File: config.mk
export PLATFORM = asap7
export DESIGN_NAME = fifo_stream_reader
export DESIGN_NICKNAME = d
export VERILOG_FILES = /design/src/rtl/fifo_stream_reader_pkg.sv /design/src/rtl/fifo_stream_reader.sv
export SDC_FILE = /design/constraint.sdc
export NUM_CORES = 1
export LEC_CHECK = 0
export ABC_AREA = 1
export BUFFER_PORTS_ARGS = -buffer_cell BUFx2_ASAP7_75t_R
export CAP_MARGIN = 20
export CORE_ASPECT_RATIO = 0.9
export CORE_MARGIN = 1.2
export CORE_UTILIZATION = 54
export CORNER = BC
export DETAILED_ROUTE_END_ITERATION = 12
export GPL_TIMING_DRIVEN = 1
export PLACE_DENSITY_LB_ADDON = 0.1
export SLEW_MARGIN = 30
export SYNTH_ARGS = -nofsm -noshare
export SYNTH_HDL_FRONTEND = slang
export SYNTH_SLANG_ARGS = --single-unit
File: constraint.sdc
# times in ps, capacitances in fF
create_clock -name clk_i -period 225 [get_ports clk_i]
set_clock_uncertainty 20 [all_clocks]
set_input_delay 33.75 -clock clk_i [delete_from_list [all_inputs] [get_ports clk_i]]
set_output_delay 33.75 -clock clk_i [all_outputs]
set_load 1 [all_outputs]
File: src/rtl/fifo_stream_reader_pkg.sv
// fifo_stream_reader_pkg: constants shared by the FIFO stream reader
package fifo_stream_reader_pkg;
  localparam int unsigned BUF_DEPTH = 2;
endpackage

File: src/rtl/fifo_stream_reader.sv
// fifo_stream_reader: pops a show-ahead FIFO into a registered valid/ready stream via a 2-entry buffer
module fifo_stream_reader
  import fifo_stream_reader_pkg::*;
#(
  parameter int WIDTH = 10
) (
  input  logic             clk_i,
  input  logic             rst_i,
  input  logic             fifo_empty_i,
  input  logic [WIDTH-1:0] fifo_data_i,
  output logic             fifo_rd_en_o,
  input  logic             flush_i,
  output logic             m_valid_o,
  input  logic             m_ready_i,
  output logic [WIDTH-1:0] m_data_o,
  output logic [1:0]       level_o
);
  localparam int CNT_W = 2;
  localparam logic [CNT_W-1:0] FULL = CNT_W'(BUF_DEPTH);
  logic [CNT_W-1:0] cnt_q, cnt_d;
  logic [WIDTH-1:0] head_q, head_d, skid_q, skid_d;
  logic pop, acc;
  assign m_valid_o = cnt_q != '0;
  assign m_data_o  = head_q;
  assign level_o   = cnt_q;
  // pop request depends only on registered occupancy and FIFO flags, never on m_ready_i
  always_comb begin
    fifo_rd_en_o = !rst_i && !fifo_empty_i && (cnt_q < FULL || flush_i);
    pop = fifo_rd_en_o && !flush_i;
    acc = m_valid_o && m_ready_i && !flush_i;
  end
  // next state: new word lands in head if head is free or leaving, else in skid; skid shifts up on accept when full
  always_comb begin
    cnt_d  = flush_i ? '0 : cnt_q + CNT_W'(pop) - CNT_W'(acc);
    head_d = (pop && (cnt_q == '0 || acc)) ? fifo_data_i : (acc && cnt_q == FULL) ? skid_q : head_q;
    skid_d = (pop && cnt_q != '0 && !acc) ? fifo_data_i : skid_q;
  end
  // buffer registers with synchronous reset
  always_ff @(posedge clk_i) begin
    if (rst_i) begin
      cnt_q  <= '0;
      head_q <= '0;
      skid_q <= '0;
    end else begin
      cnt_q  <= cnt_d;
      head_q <= head_d;
      skid_q <= skid_d;
    end
  end
endmodule

## Word-level counts from Yosys, hierarchy flattened

Index checks and enable logic that the tools add are counted.

- $add $sub $neg: 2
- Multiply operators: 0
- Divide/modulo/power cells: 0
- Magnitude comparators: 1
- Equal/unequal tests: 1
- Shifts and indexed selects: 0
- Multiplexer cells: 2
- Bitwise operators: 0
- Reductions and logical operators: 19

Operators by type and width:

| kind | number |
|---|---|
| 10-bit 2-to-1 mux | 2 |
| 1-bit logical AND | 9 |
| 1-bit logical NOT | 4 |
| 2-bit nonzero test | 2 |
| 2-bit by 1-bit adder with 2-bit output | 1 |
| 2-bit == test (second input constant) | 1 |
| 2-bit logical NOT | 1 |
| 1-bit logical OR | 2 |
| 2-bit less-than comparator (second input constant) | 1 |
| 2-bit OR reduction | 1 |
| 2-bit by 1-bit subtractor with 2-bit output | 1 |

- Register bits: 22
- Bits in latches: 0
- Memory bits (writable): 0
- Memory bits (read-only): 0
- Output and inout bits: 14
- Memories kept: 0

## Longest topological paths before layout

Gate-level depths: netlist of the first run.

- Depth after elaboration: 6
- Gate-level depth with buffers: 8

## Worst setup path before layout of the first run

OpenSTA, ideal clock, no wires.

- Path kind: register to register
- Start: reg cnt_q[1], in the netlist level_o[1]
- End: reg skid_q[0]
- Library setup time: 15.1 ps
- Arrival time: 139.8 ps
- Data required time: 189.9 ps
- Path slack: 50.2 ps
- Cell stages (with the launch flop): 8
- Buffers on the path: 2
- Clock period less this slack: 174.8 ps
- Path through: DFFHQNx1 BUFx6f NAND2x2 AND2x4 NAND2x1 BUFx3 AOI21x1 OA21x2

- Elaborated cells between the ends (all ways): 10
- Those cells by class: order compare: 1; reduce/logical: 9

RTL lines:

| element | line | RTL |
|---|---|---|
| from (decl) | fifo_stream_reader.sv:20 | `logic [CNT_W-1:0] cnt_q, cnt_d;` |
| from (signal assigned) | fifo_stream_reader.sv:45 | `cnt_q <= cnt_d;` |
| 2-bit nonzero test (*) | fifo_stream_reader.sv:23 | `assign m_valid_o = cnt_q != '0;` |
| via m_valid_o | fifo_stream_reader.sv:13 | `output logic m_valid_o,` |
| 1-bit logical AND (2 in series) | fifo_stream_reader.sv:30 | `acc = m_valid_o && m_ready_i && !flush_i;` |
| 1-bit logical NOT | fifo_stream_reader.sv:36 | `skid_d = (pop && cnt_q != '0 && !acc) ? fifo_data_i : skid_q;` |
| 1-bit logical AND (*) | fifo_stream_reader.sv:36 |  |
| to (signal assigned) | fifo_stream_reader.sv:47 | `skid_q <= skid_d;` |
| to (decl) | fifo_stream_reader.sv:21 | `logic [WIDTH-1:0] head_q, head_d, skid_q, skid_d;` |

The timed path passes the listed nets; every way through them passes the cells marked *.
A chain may end at the register's enable or synchronous reset.

## Final worst setup path of the first run

- Start: reg cnt_q[1], in the netlist level_o[1]
- End: reg head_q[8], in the netlist m_data_o[8]

- Cells in the longest elaborated chain, start to end: 6
- Elaborated cells between the ends (all ways): 14
- Those cells by class: order compare: 1; eq/ne: 1; mux: 1; reduce/logical: 11

Ends and longest elaborated chain:

| element | line | RTL |
|---|---|---|
| 2-bit less-than comparator or 2-bit nonzero test (tied branches) | fifo_stream_reader.sv:28, fifo_stream_reader.sv:23 |  |
| 1-bit logical OR or 1-bit logical AND (tied branches) | fifo_stream_reader.sv:28, fifo_stream_reader.sv:30 |  |
| 1-bit logical AND (on tied branches) | fifo_stream_reader.sv:28, fifo_stream_reader.sv:30 |  |
| 1-bit logical AND or 1-bit logical OR (tied branches) | fifo_stream_reader.sv:29, fifo_stream_reader.sv:35 |  |
| 1-bit logical AND | fifo_stream_reader.sv:35 | `head_d = (pop && (cnt_q == '0 \|\| acc)) ? fifo_data_i : (acc && cnt_q == FULL) ? skid_q : head_q;` |
| 10-bit 2-to-1 mux or 2-bit nonzero test (tied branches) | n/a |  |
| to (signal assigned) | fifo_stream_reader.sv:42 | `head_q <= '0;` |
| to (signal assigned) | fifo_stream_reader.sv:46 | `head_q <= head_d;` |
| to (decl) | fifo_stream_reader.sv:21 |  |

Parallel ways exist; a longest one is shown, timed or not.

==> results of run 1 <==
-- per-stage QoR --
stage | std cells | area (um^2) | setup slack [ps] | total power (uW)
finish | 216 | 21.1 | 17.7 | 274
global route | 216 | 21.1 | 15.7 | 282
CTS | 216 | 21.1 | 21.9 | 275
detailed placement | 202 | 20.1 | 20.6 | 206
global placement | 202 | 20.1 | 24.9 | 205
floorplan | 143 | 17.7 | 50.2 | 194
-- synthesized netlist by cell type (all sizes together) --
master	number
NAND2	6
AND3	1
BUF	11
OA21	21
AO21	11
AND2	2
INV	27
AOI21	24
NAND3	2
XNOR2	1
DFFHQN	22
NOR2	14
OAI21	1
-- power by group through the flow --
stage	registers [uW]	logic, uW	clock network, uW
5_1_grt	154	52.8	74.8
3_3_place_gp	160	45.7	0
4_1_cts	154	50.3	70.9
6_report	154	49.9	70.4
2_1_floorplan	159	34.4	0
3_5_place_dp	160	46.5	0
-- worst max-delay path: stages, from the launching register on --
cell and delay [ps]:
DFFHQNx1 68, NAND2x2 26, AND2x4 18, NOR2x2 27, AOI21x1 16, OA21x2 18
-- worst max path at each step --
stage / endpoint / slack, ps / from / cells after the start
floorplan: skid_q[0] / 50 / level_o[1] / 7
finish: m_data_o[8] / 18 / level_o[1] / 5
CTS: m_data_o[4] / 22 / level_o[1] / 5
detailed placement: m_data_o[4] / 21 / level_o[1] / 5
global route: m_data_o[5] / 16 / level_o[1] / 5
global placement: m_data_o[2] / 25 / level_o[1] / 5
-- cell type report --
| class | count | area share |
|---|---|---|
| flip-flops and latches | 22 | 0.304 |
| well taps | 38 | 0.0525 |
| multi-input cells | 83 | 0.421 |
| clock inverters | 1 | 0.00346 |
| clock buffers | 3 | 0.0104 |
| repair buffers | 42 | 0.151 |
| inverters | 27 | 0.0581 |
-- cells by family after synthesis --
kind of cell	Yosys count
AO/OA/AOI/OAI	57
AND/OR/NAND/NOR	25
buffers and inverters	38
flip-flops	22
XOR/XNOR	1
-- registers in the layout (all words and copies together) (netlist names) --
signal and cells:
m_data_o 10, skid_q 10, level_o 2
-- metal layers --
layer / vias to the layer above / GRT usage
M1: 519 / -
M2: 606 / 0.131
M3: 43 / 0.112
M4: 16 / 0.0256
M5: 0 / 0.0155
M6: 0 / 0
M7: - / 0
==> flow_metrics.env, run 1 <==
export IMPL_power_frac_seq=0.561
export IMPL_multi_input_area_um2=8.88
export IMPL_whs_path_depth=3
export IMPL_boundaryPins=29
export IMPL_crit_type="flip-flop to flip-flop"
export IMPL_outcome="finished, final reports clean"
export IMPL_synth_compound_area_frac=0.341
export IMPL_cts_max_level=1
export IMPL_cts_tree="done"
export IMPL_die_h_um=7.82
export IMPL_synth_simple_area_share=0.153
export IMPL_dr_max_layer_used="M5"
export IMPL_hold_path_startpoint="fifo_data_i[8]"
export IMPL_reg2reg_from="level_o[1]"
export IMPL_dieArea_um2=65.9
export IMPL_synth_seq_cells=22
export IMPL_netlist_top_cells_area="DFFHQNx1 (36%), AOI21x1 (16%), OA21x2 (12%), INVx1 (6.2%), NOR2x1 (5.9%)"
export IMPL_synthAdderAreaFrac=0
export IMPL_regArea_um2=6.42
export IMPL_setup_tns_ps=0
export IMPL_yosysWarnings=1
export IMPL_ant_nets=0
export IMPL_grt_pass1_vias=1208
export IMPL_wl_m4_um=24
export IMPL_reg2reg_depth=5
export IMPL_rows=19
export IMPL_drc=0
export IMPL_min_period_ps=207
export IMPL_clock_sinks=22
export IMPL_hold_ws_ps=1.98
export IMPL_track_usage=0.0581
export IMPL_synth_xor_area_frac=0.00908
export IMPL_final_common_cell="BUFx2"
export IMPL_grt_pass1_wl_um=500
export IMPL_grt_max_degree=22
export IMPL_layout_common_cells="BUFx2 (41), INVx1 (25), AOI21x1 (24), DFFHQNx1 (22), OA21x2 (21)"
export IMPL_drtIter0Drc=22
export IMPL_synth_seq_area_share=0.363
export IMPL_finalMaxSlewViolations=0
export IMPL_wire_per_inst_um=1.30
export IMPL_cp_data_required_time_ps=234
export IMPL_ctsLongestPathBuffers=2
export IMPL_wl_m3_um=131
export IMPL_synth_net_count=158
export IMPL_postCtsResizedCells=0
export IMPL_dpl_hpwl_um=219
export IMPL_worstPathArrival_ps=217
export IMPL_internal_power_uw=198
export IMPL_min_path_type="input pin to flip-flop"
export IMPL_clk_latency_ps=36
export IMPL_synthCells=143
export IMPL_p_sw_uw=76.2
export IMPL_comb_power_share=0.182
export IMPL_fin_crit_sh=0.921
export IMPL_rsz0062_at_grt="no"
export IMPL_startpoint_type="flip-flop"
export IMPL_ir_drop_mv=5.12
export IMPL_leakage_uw=0.0126
export IMPL_p_sw_frac=0.278
export IMPL_synth_comb_area_leader="compound AO/OA/AOI/OAI gates"
export IMPL_final_util=0.692
export IMPL_yosysTopAreaCellShare=0.363
export IMPL_gp_congestion=0.519
export IMPL_core_um2=30.5
export IMPL_synth_area_per_cell_um2=0.123
export IMPL_cts_buffers=3
export IMPL_relSlewSlack=0.774
export IMPL_fill_cells=163
export IMPL_pwr_density_cell_nw_per_um2=13000
export IMPL_r2r_end="m_data_o[8]"
export IMPL_r2r_slack_ps=18
export IMPL_root_buffer="BUFx2"
export IMPL_synth_top_cell_by_area="DFFHQNx1"
export IMPL_min_to="skid_q[8]"
export IMPL_firstDrtPassIters=2
export IMPL_nets=194
export IMPL_grt_overflow=0
export IMPL_routedLengthm2_um=111
export IMPL_drive_gt1_frac=0.427
export IMPL_clk_pin_slew_ps=31
export IMPL_wl_um=280
export IMPL_synth_distinct_cells=22
export IMPL_die_w_um=8.43
export IMPL_setup_viol=0
export IMPL_cap_viol_max_count=0
export IMPL_vias_per_cell=5.48
export IMPL_start_util=0.579
export IMPL_fmax_mhz=4820
export IMPL_cts_setup_buffers=0
export IMPL_io_buffers=28
export IMPL_area_delta_synth_final_pct=19.5
export IMPL_clkPwrFrac=0.257
export IMPL_cts_hold_buf=10
export IMPL_tightest_slew_ps=72.2
export IMPL_antenna_cells=0
export IMPL_end_kind="flip-flop"
export IMPL_final_hold_violation_count=0
export IMPL_path_max_fanout=20
export IMPL_vias=1184
export IMPL_syn_area_um2=17.7
Note: power is estimated with default switching activity, not from simulation.
==> run 2, diff against run 1 <==
--- a/config.mk
+++ b/config.mk
@@ -10,7 +10,7 @@
 export CAP_MARGIN = 20
 export CORE_ASPECT_RATIO = 0.9
 export CORE_MARGIN = 1.2
-export CORE_UTILIZATION = 54
+export CORE_UTILIZATION = 25
 export CORNER = BC
 export DETAILED_ROUTE_END_ITERATION = 12
 export GPL_TIMING_DRIVEN = 1
==> run 2 against run 1 <==
  * First-iteration DRC count decreased by 82%
  * Design area increased by 2.7%
  * Sequential share of layout area decreased by 0.80 points
  * Cell count increased by 8.3%
  * Flip-flop and latch count unchanged
  * Power increased by 2.4%
  * Worst setup slack improved by 1.9 ps
  * Critical path depth unchanged
  * Clock power increased by 9.4%
  * Utilization decreased by 37 points
  * Register-to-register slack improved by 2 ps
  * Global-route usage decreased by 2.2 points
  * Critical endpoint is now m_data_o[7]
  * Largest power group unchanged
==> flow_metrics.env, run 2 (same netlist as run 1, synthesis figures left out) <==
export IMPL_post_dp_cell_area_um2=20.6
export IMPL_clk_pin_slew_ps=29
export IMPL_die_h_um=10.4
export IMPL_cts_setup_buffers=0
export IMPL_final_common_cell="BUFx2"
export IMPL_fin_crit_sh=0.913
export IMPL_wl_m4_um=29
export IMPL_start_util=0.265
export IMPL_r2r_slack_ps=20
export IMPL_r2r_end="m_data_o[7]"
export IMPL_grt_pass1_vias=1229
export IMPL_grt_overflow=0
export IMPL_crit_type="flip-flop to flip-flop"
export IMPL_end_kind="flip-flop"
export IMPL_relSlewSlack=0.773
export IMPL_area_delta_synth_final_pct=22.7
export IMPL_path_max_fanout=20
export IMPL_root_buffer="BUFx2"
export IMPL_nets=194
export IMPL_layout_common_cells="BUFx2 (41), INVx1 (25), AOI21x1 (24), DFFHQNx1 (22), OA21x2 (21)"
export IMPL_dieArea_um2=117
export IMPL_min_to="level_o[1]"
export IMPL_ctsLongestPathBuffers=2
export IMPL_cp_data_required_time_ps=234
export IMPL_clock_sinks=22
export IMPL_rsz0062_at_grt="no"
export IMPL_die_w_um=11.3
export IMPL_drc=0
export IMPL_startpoint_type="flip-flop"
export IMPL_grt_pass1_wl_um=539
export IMPL_ir_drop_mv=3.62
export IMPL_setup_tns_ps=0
export IMPL_finalMaxSlewViolations=0
export IMPL_cpPeakStageDelay_ps=68
export IMPL_cts_tree="done"
export IMPL_outcome="finished, final reports clean"
export IMPL_fin_area_um2=21.7
export IMPL_whs_path_depth=4
export IMPL_tightest_slew_ps=72.7
export IMPL_track_usage=0.0358
export IMPL_pre_cts_ws_ps=18.8
export IMPL_dpl_hpwl_um=238
export IMPL_antenna_cells=0
export IMPL_core_um2=66.5
export IMPL_postCtsResizedCells=0
export IMPL_leakage_uw=0.0126
export IMPL_setup_viol=0
export IMPL_routedLengthm2_um=130
export IMPL_wl_m3_um=146
export IMPL_boundaryPins=29
export IMPL_reg2reg_from="level_o[1]"
export IMPL_reg2reg_depth=5
export IMPL_gp_congestion=0.495
export IMPL_cts_hold_buf=10
export IMPL_hold_ws_ps=2.09
export IMPL_cts_buffers=3
export IMPL_slowest_stage="DFFHQNx1"
export IMPL_ant_nets=0
export IMPL_drive_gt1_frac=0.427
export IMPL_hold_path_startpoint="flush_i"
export IMPL_cts_max_level=1
export IMPL_rows=28
export IMPL_power_uw=281
export IMPL_wire_per_inst_um=1.36
export IMPL_io_buffers=28
export IMPL_cap_viol_max_count=0
export IMPL_crit_chain="NAND2x2, AND2x4, NOR2x2, AOI21x1, OA21x2"
export IMPL_fmax_mhz=4870
export IMPL_drtIter0Drc=4
export IMPL_wl_um=319
export IMPL_min_path_type="input pin to flip-flop"
export IMPL_vias=1216
export IMPL_min_period_ps=205
export IMPL_grt_max_degree=22
export IMPL_pwr_density_cell_nw_per_um2=13000
export IMPL_fin_ws_ps=19.5
export IMPL_crit_start="level_o[1]"
export IMPL_firstDrtPassIters=2
export IMPL_vias_per_cell=5.20
export IMPL_final_hold_violation_count=0
export IMPL_clk_latency_ps=36
export IMPL_worstPathArrival_ps=215
[run 2: changes by cell type in the layout (fill, tap and decap cells not counted)]
cell / delta
BUFx4f: +1
INVx3: -1
[run 2: cell type report]
class                      instances  area, um^2
sequential                        22        6.42
multi-input combinational         83        8.88
inverter                          27        1.22
timing repair buffer              42        3.18
clock buffer                       4       0.335
tap                               56        1.63
fill                             337        44.9
[run 2: worst max-delay path: cells and delay by family, from the launching register on]
kind | cells | cell delay (ps)
AO/OA/AOI/OAI | 2 | 33
flip-flops | 1 | 68
AND/OR/NAND/NOR | 3 | 73
[run 2: where the power goes]
part	internal, uW	switching (uW)
combinational	24.9	25.0
sequential	152	1.65
clock	28.9	48.1
total	206	74.8
[run 2: how the worst max path moves through the flow]
stage	slack (ps)	cells after the start	end
after floorplan	50	7	skid_q[0]
after global placement	23	5	m_data_o[3]
after detailed placement	19	5	m_data_o[4]
after CTS	20	2	m_valid_o
after global routing	14	5	m_data_o[2]
final	20	5	m_data_o[7]
[run 2: per-stage QoR]
step	utilization	instances
detailed placement	0.310	220
global placement	0.310	220
global route	0.326	234
finish	0.326	234
CTS	0.326	234
floorplan	-	143
[run 2: per-layer routing]
layer | vias up | share of wire | GRT usage
M6 | 0 | 0 | 0
M1 | 519 | - | -
M2 | 634 | 0.41 | 0.0787
M7 | - | 0 | 0
M3 | 47 | 0.46 | 0.0633
M4 | 16 | 0.091 | 0.0230
M5 | 0 | 0.038 | 0.0112
==> run 3, diff against run 2 <==
--- a/config.mk
+++ b/config.mk
@@ -14,7 +14,7 @@
 export CORNER = BC
 export DETAILED_ROUTE_END_ITERATION = 12
 export GPL_TIMING_DRIVEN = 1
-export PLACE_DENSITY_LB_ADDON = 0.1
+export PLACE_DENSITY = 0.53
 export SLEW_MARGIN = 30
 export SYNTH_ARGS = -nofsm -noshare
 export SYNTH_HDL_FRONTEND = slang
==> run 3 against run 2 <==
  * Clock power fell by 8.3%
  * Power fell by 2.2%
  * Worst setup slack got worse by 3.9 ps
  * Sequential share of layout area fell by 0.16 points
  * Fmax fell by 1.8%
  * Utilization is 0.18 points higher
  * Hold slack worse by 0.41 ps
  * Sequential power hardly changed
  * First-iteration DRC count rose to 3.0 times the previous value
  * Cell count up 0.85%
  * Flip-flop and latch count stayed put
  * Largest cell class unchanged
==> flow_metrics.env, run 3 (same netlist as run 1, synthesis figures left out) <==
export IMPL_worstPathArrival_ps=156
export IMPL_final_hold_violation_count=0
export IMPL_crit_chain="BUFx3, OA21x2, BUFx2"
export IMPL_relSlewSlack=0.765
export IMPL_pwr_density_cell_nw_per_um2=12600
export IMPL_grt_busiest_layer="M2"
export IMPL_clk_pin_slew_ps=31
export IMPL_cts_max_level=1
export IMPL_vias=1187
export IMPL_postCtsResizedCells=0
export IMPL_gp_congestion=0.482
export IMPL_grt_pass1_wl_um=501
export IMPL_ant_nets=0
export IMPL_grt_pass1_vias=1135
export IMPL_tightest_slew_ps=75.2
export IMPL_rsz0062_at_grt="no"
export IMPL_nets=196
export IMPL_drc=0
export IMPL_cpPeakStageDelay_ps=64
export IMPL_area_delta_synth_final_pct=23.4
export IMPL_end_kind="primary output"
export IMPL_die_w_um=11.3
export IMPL_wl_um=300
export IMPL_root_buffer="BUFx2"
export IMPL_slowest_stage="DFFHQNx1"
export IMPL_path_max_fanout=5
export IMPL_setup_viol=0
export IMPL_cts_setup_buffers=0
export IMPL_vias_per_cell=5.03
export IMPL_crit_start="level_o[1]"
export IMPL_reg2reg_from="level_o[1]"
export IMPL_cts_buffers=3
export IMPL_power_uw=275
export IMPL_leakage_uw=0.0128
export IMPL_firstDrtPassIters=2
export IMPL_globalRoutem2Util=0.0795
export IMPL_core_um2=66.5
export IMPL_path_buf_inv=2
export IMPL_rows=28
export IMPL_crit_type="flip-flop to primary output"
export IMPL_grt_max_degree=22
export IMPL_final_util=0.327
export IMPL_final_common_cell="BUFx2"
export IMPL_wire_per_inst_um=1.27
export IMPL_finalMaxSlewViolations=0
export IMPL_grtUsagem3=0.0532
export IMPL_clock_sinks=22
export IMPL_ir_drop_mv=2.57
export IMPL_setup_tns_ps=0
export IMPL_r2r_slack_ps=25
export IMPL_dpl_hpwl_um=225
export IMPL_drive_gt1_frac=0.433
export IMPL_track_usage=0.0329
export IMPL_cpLargestDelayFamily="flip-flops"
export IMPL_min_period_ps=209
export IMPL_min_path_type="input pin to flip-flop"
export IMPL_post_dp_cell_area_um2=20.7
export IMPL_dieArea_um2=117
export IMPL_fill_cells=348
export IMPL_layout_common_cells="BUFx2 (42), INVx1 (25), AOI21x1 (24), DFFHQNx1 (22), OA21x2 (21)"
export IMPL_hold_ws_ps=1.68
export IMPL_fin_area_um2=21.8
export IMPL_drtIter0Drc=12
export IMPL_die_h_um=10.4
export IMPL_use_m4=0.0206
export IMPL_fmax_mhz=4780
export IMPL_ctsLongestPathBuffers=2
export IMPL_startpoint_type="flip-flop"
export IMPL_cts_tree="done"
export IMPL_fin_crit_sh=0.930
export IMPL_grt_overflow=0
export IMPL_start_util=0.265
export IMPL_boundaryPins=29
export IMPL_hold_path_startpoint="fifo_data_i[7]"
export IMPL_antenna_cells=0
export IMPL_outcome="finished, final reports clean"
export IMPL_clk_latency_ps=35
export IMPL_cp_data_required_time_ps=171
export IMPL_io_buffers=28
export IMPL_cap_viol_max_count=0
-- run 3: changes by cell type in the layout (fill, tap and decap cells not counted), sizes merged --
| cell | change |
|---|---|
| BUF | +1 |
| INV | +1 |
-- run 3: tightest hold or removal path: cells and delay by family --
family          cells  cell delay [ps]
buf+inv             2               24
compound gates      1               16
-- run 3: metrics by stage --
step,setup slack (ps),instances
2_1_floorplan,50.2,143
3_3_place_gp,21.7,221
3_5_place_dp,21.5,221
4_1_cts,14.1,236
5_1_grt,10.4,236
6_report,15.7,236
-- run 3: path summary, 6_finish.rpt --
kind | endpoint | depth (start not counted)
worst max-delay path | fifo_rd_en_o | 3
worst min register to register | skid_q[8] | 2
worst max register to register | m_data_o[1] | 6
worst min-delay path | skid_q[7] | 3
-- run 3: metal layers --
layer	wire, um	vias up
M1	-	523
M2	140	608
M3	120	43
M4	29	13
M5	10	0
M6	0	0
M7	0	-
-- run 3: layout make-up --
type,count,area [um^2],area share
inverters,27,1.22,0.0562
multi-input cells,83,8.88,0.408
flip-flops and latches,22,6.42,0.295
repair buffers,44,3.34,0.153
clock buffers,3,0.219,0.0100
clock inverters,1,0.0729,0.00335
well taps,56,1.63,0.0750
-- run 3: power breakdown --
group / internal, uW / switching [uW] / leakage (uW) / total, uW
registers: 152 / 1.89 / 0.00361 / 154
clock network: 20.9 / 49.7 / 0.000179 / 70.6
logic: 25.1 / 24.7 / 0.00899 / 49.8
-- run 3: timing repair --
action / in CTS / in global routing
endpoints found under the hold margin: 21 / 0
endpoints found under the setup margin: 0 / 0
hold buffers: 11 / 0
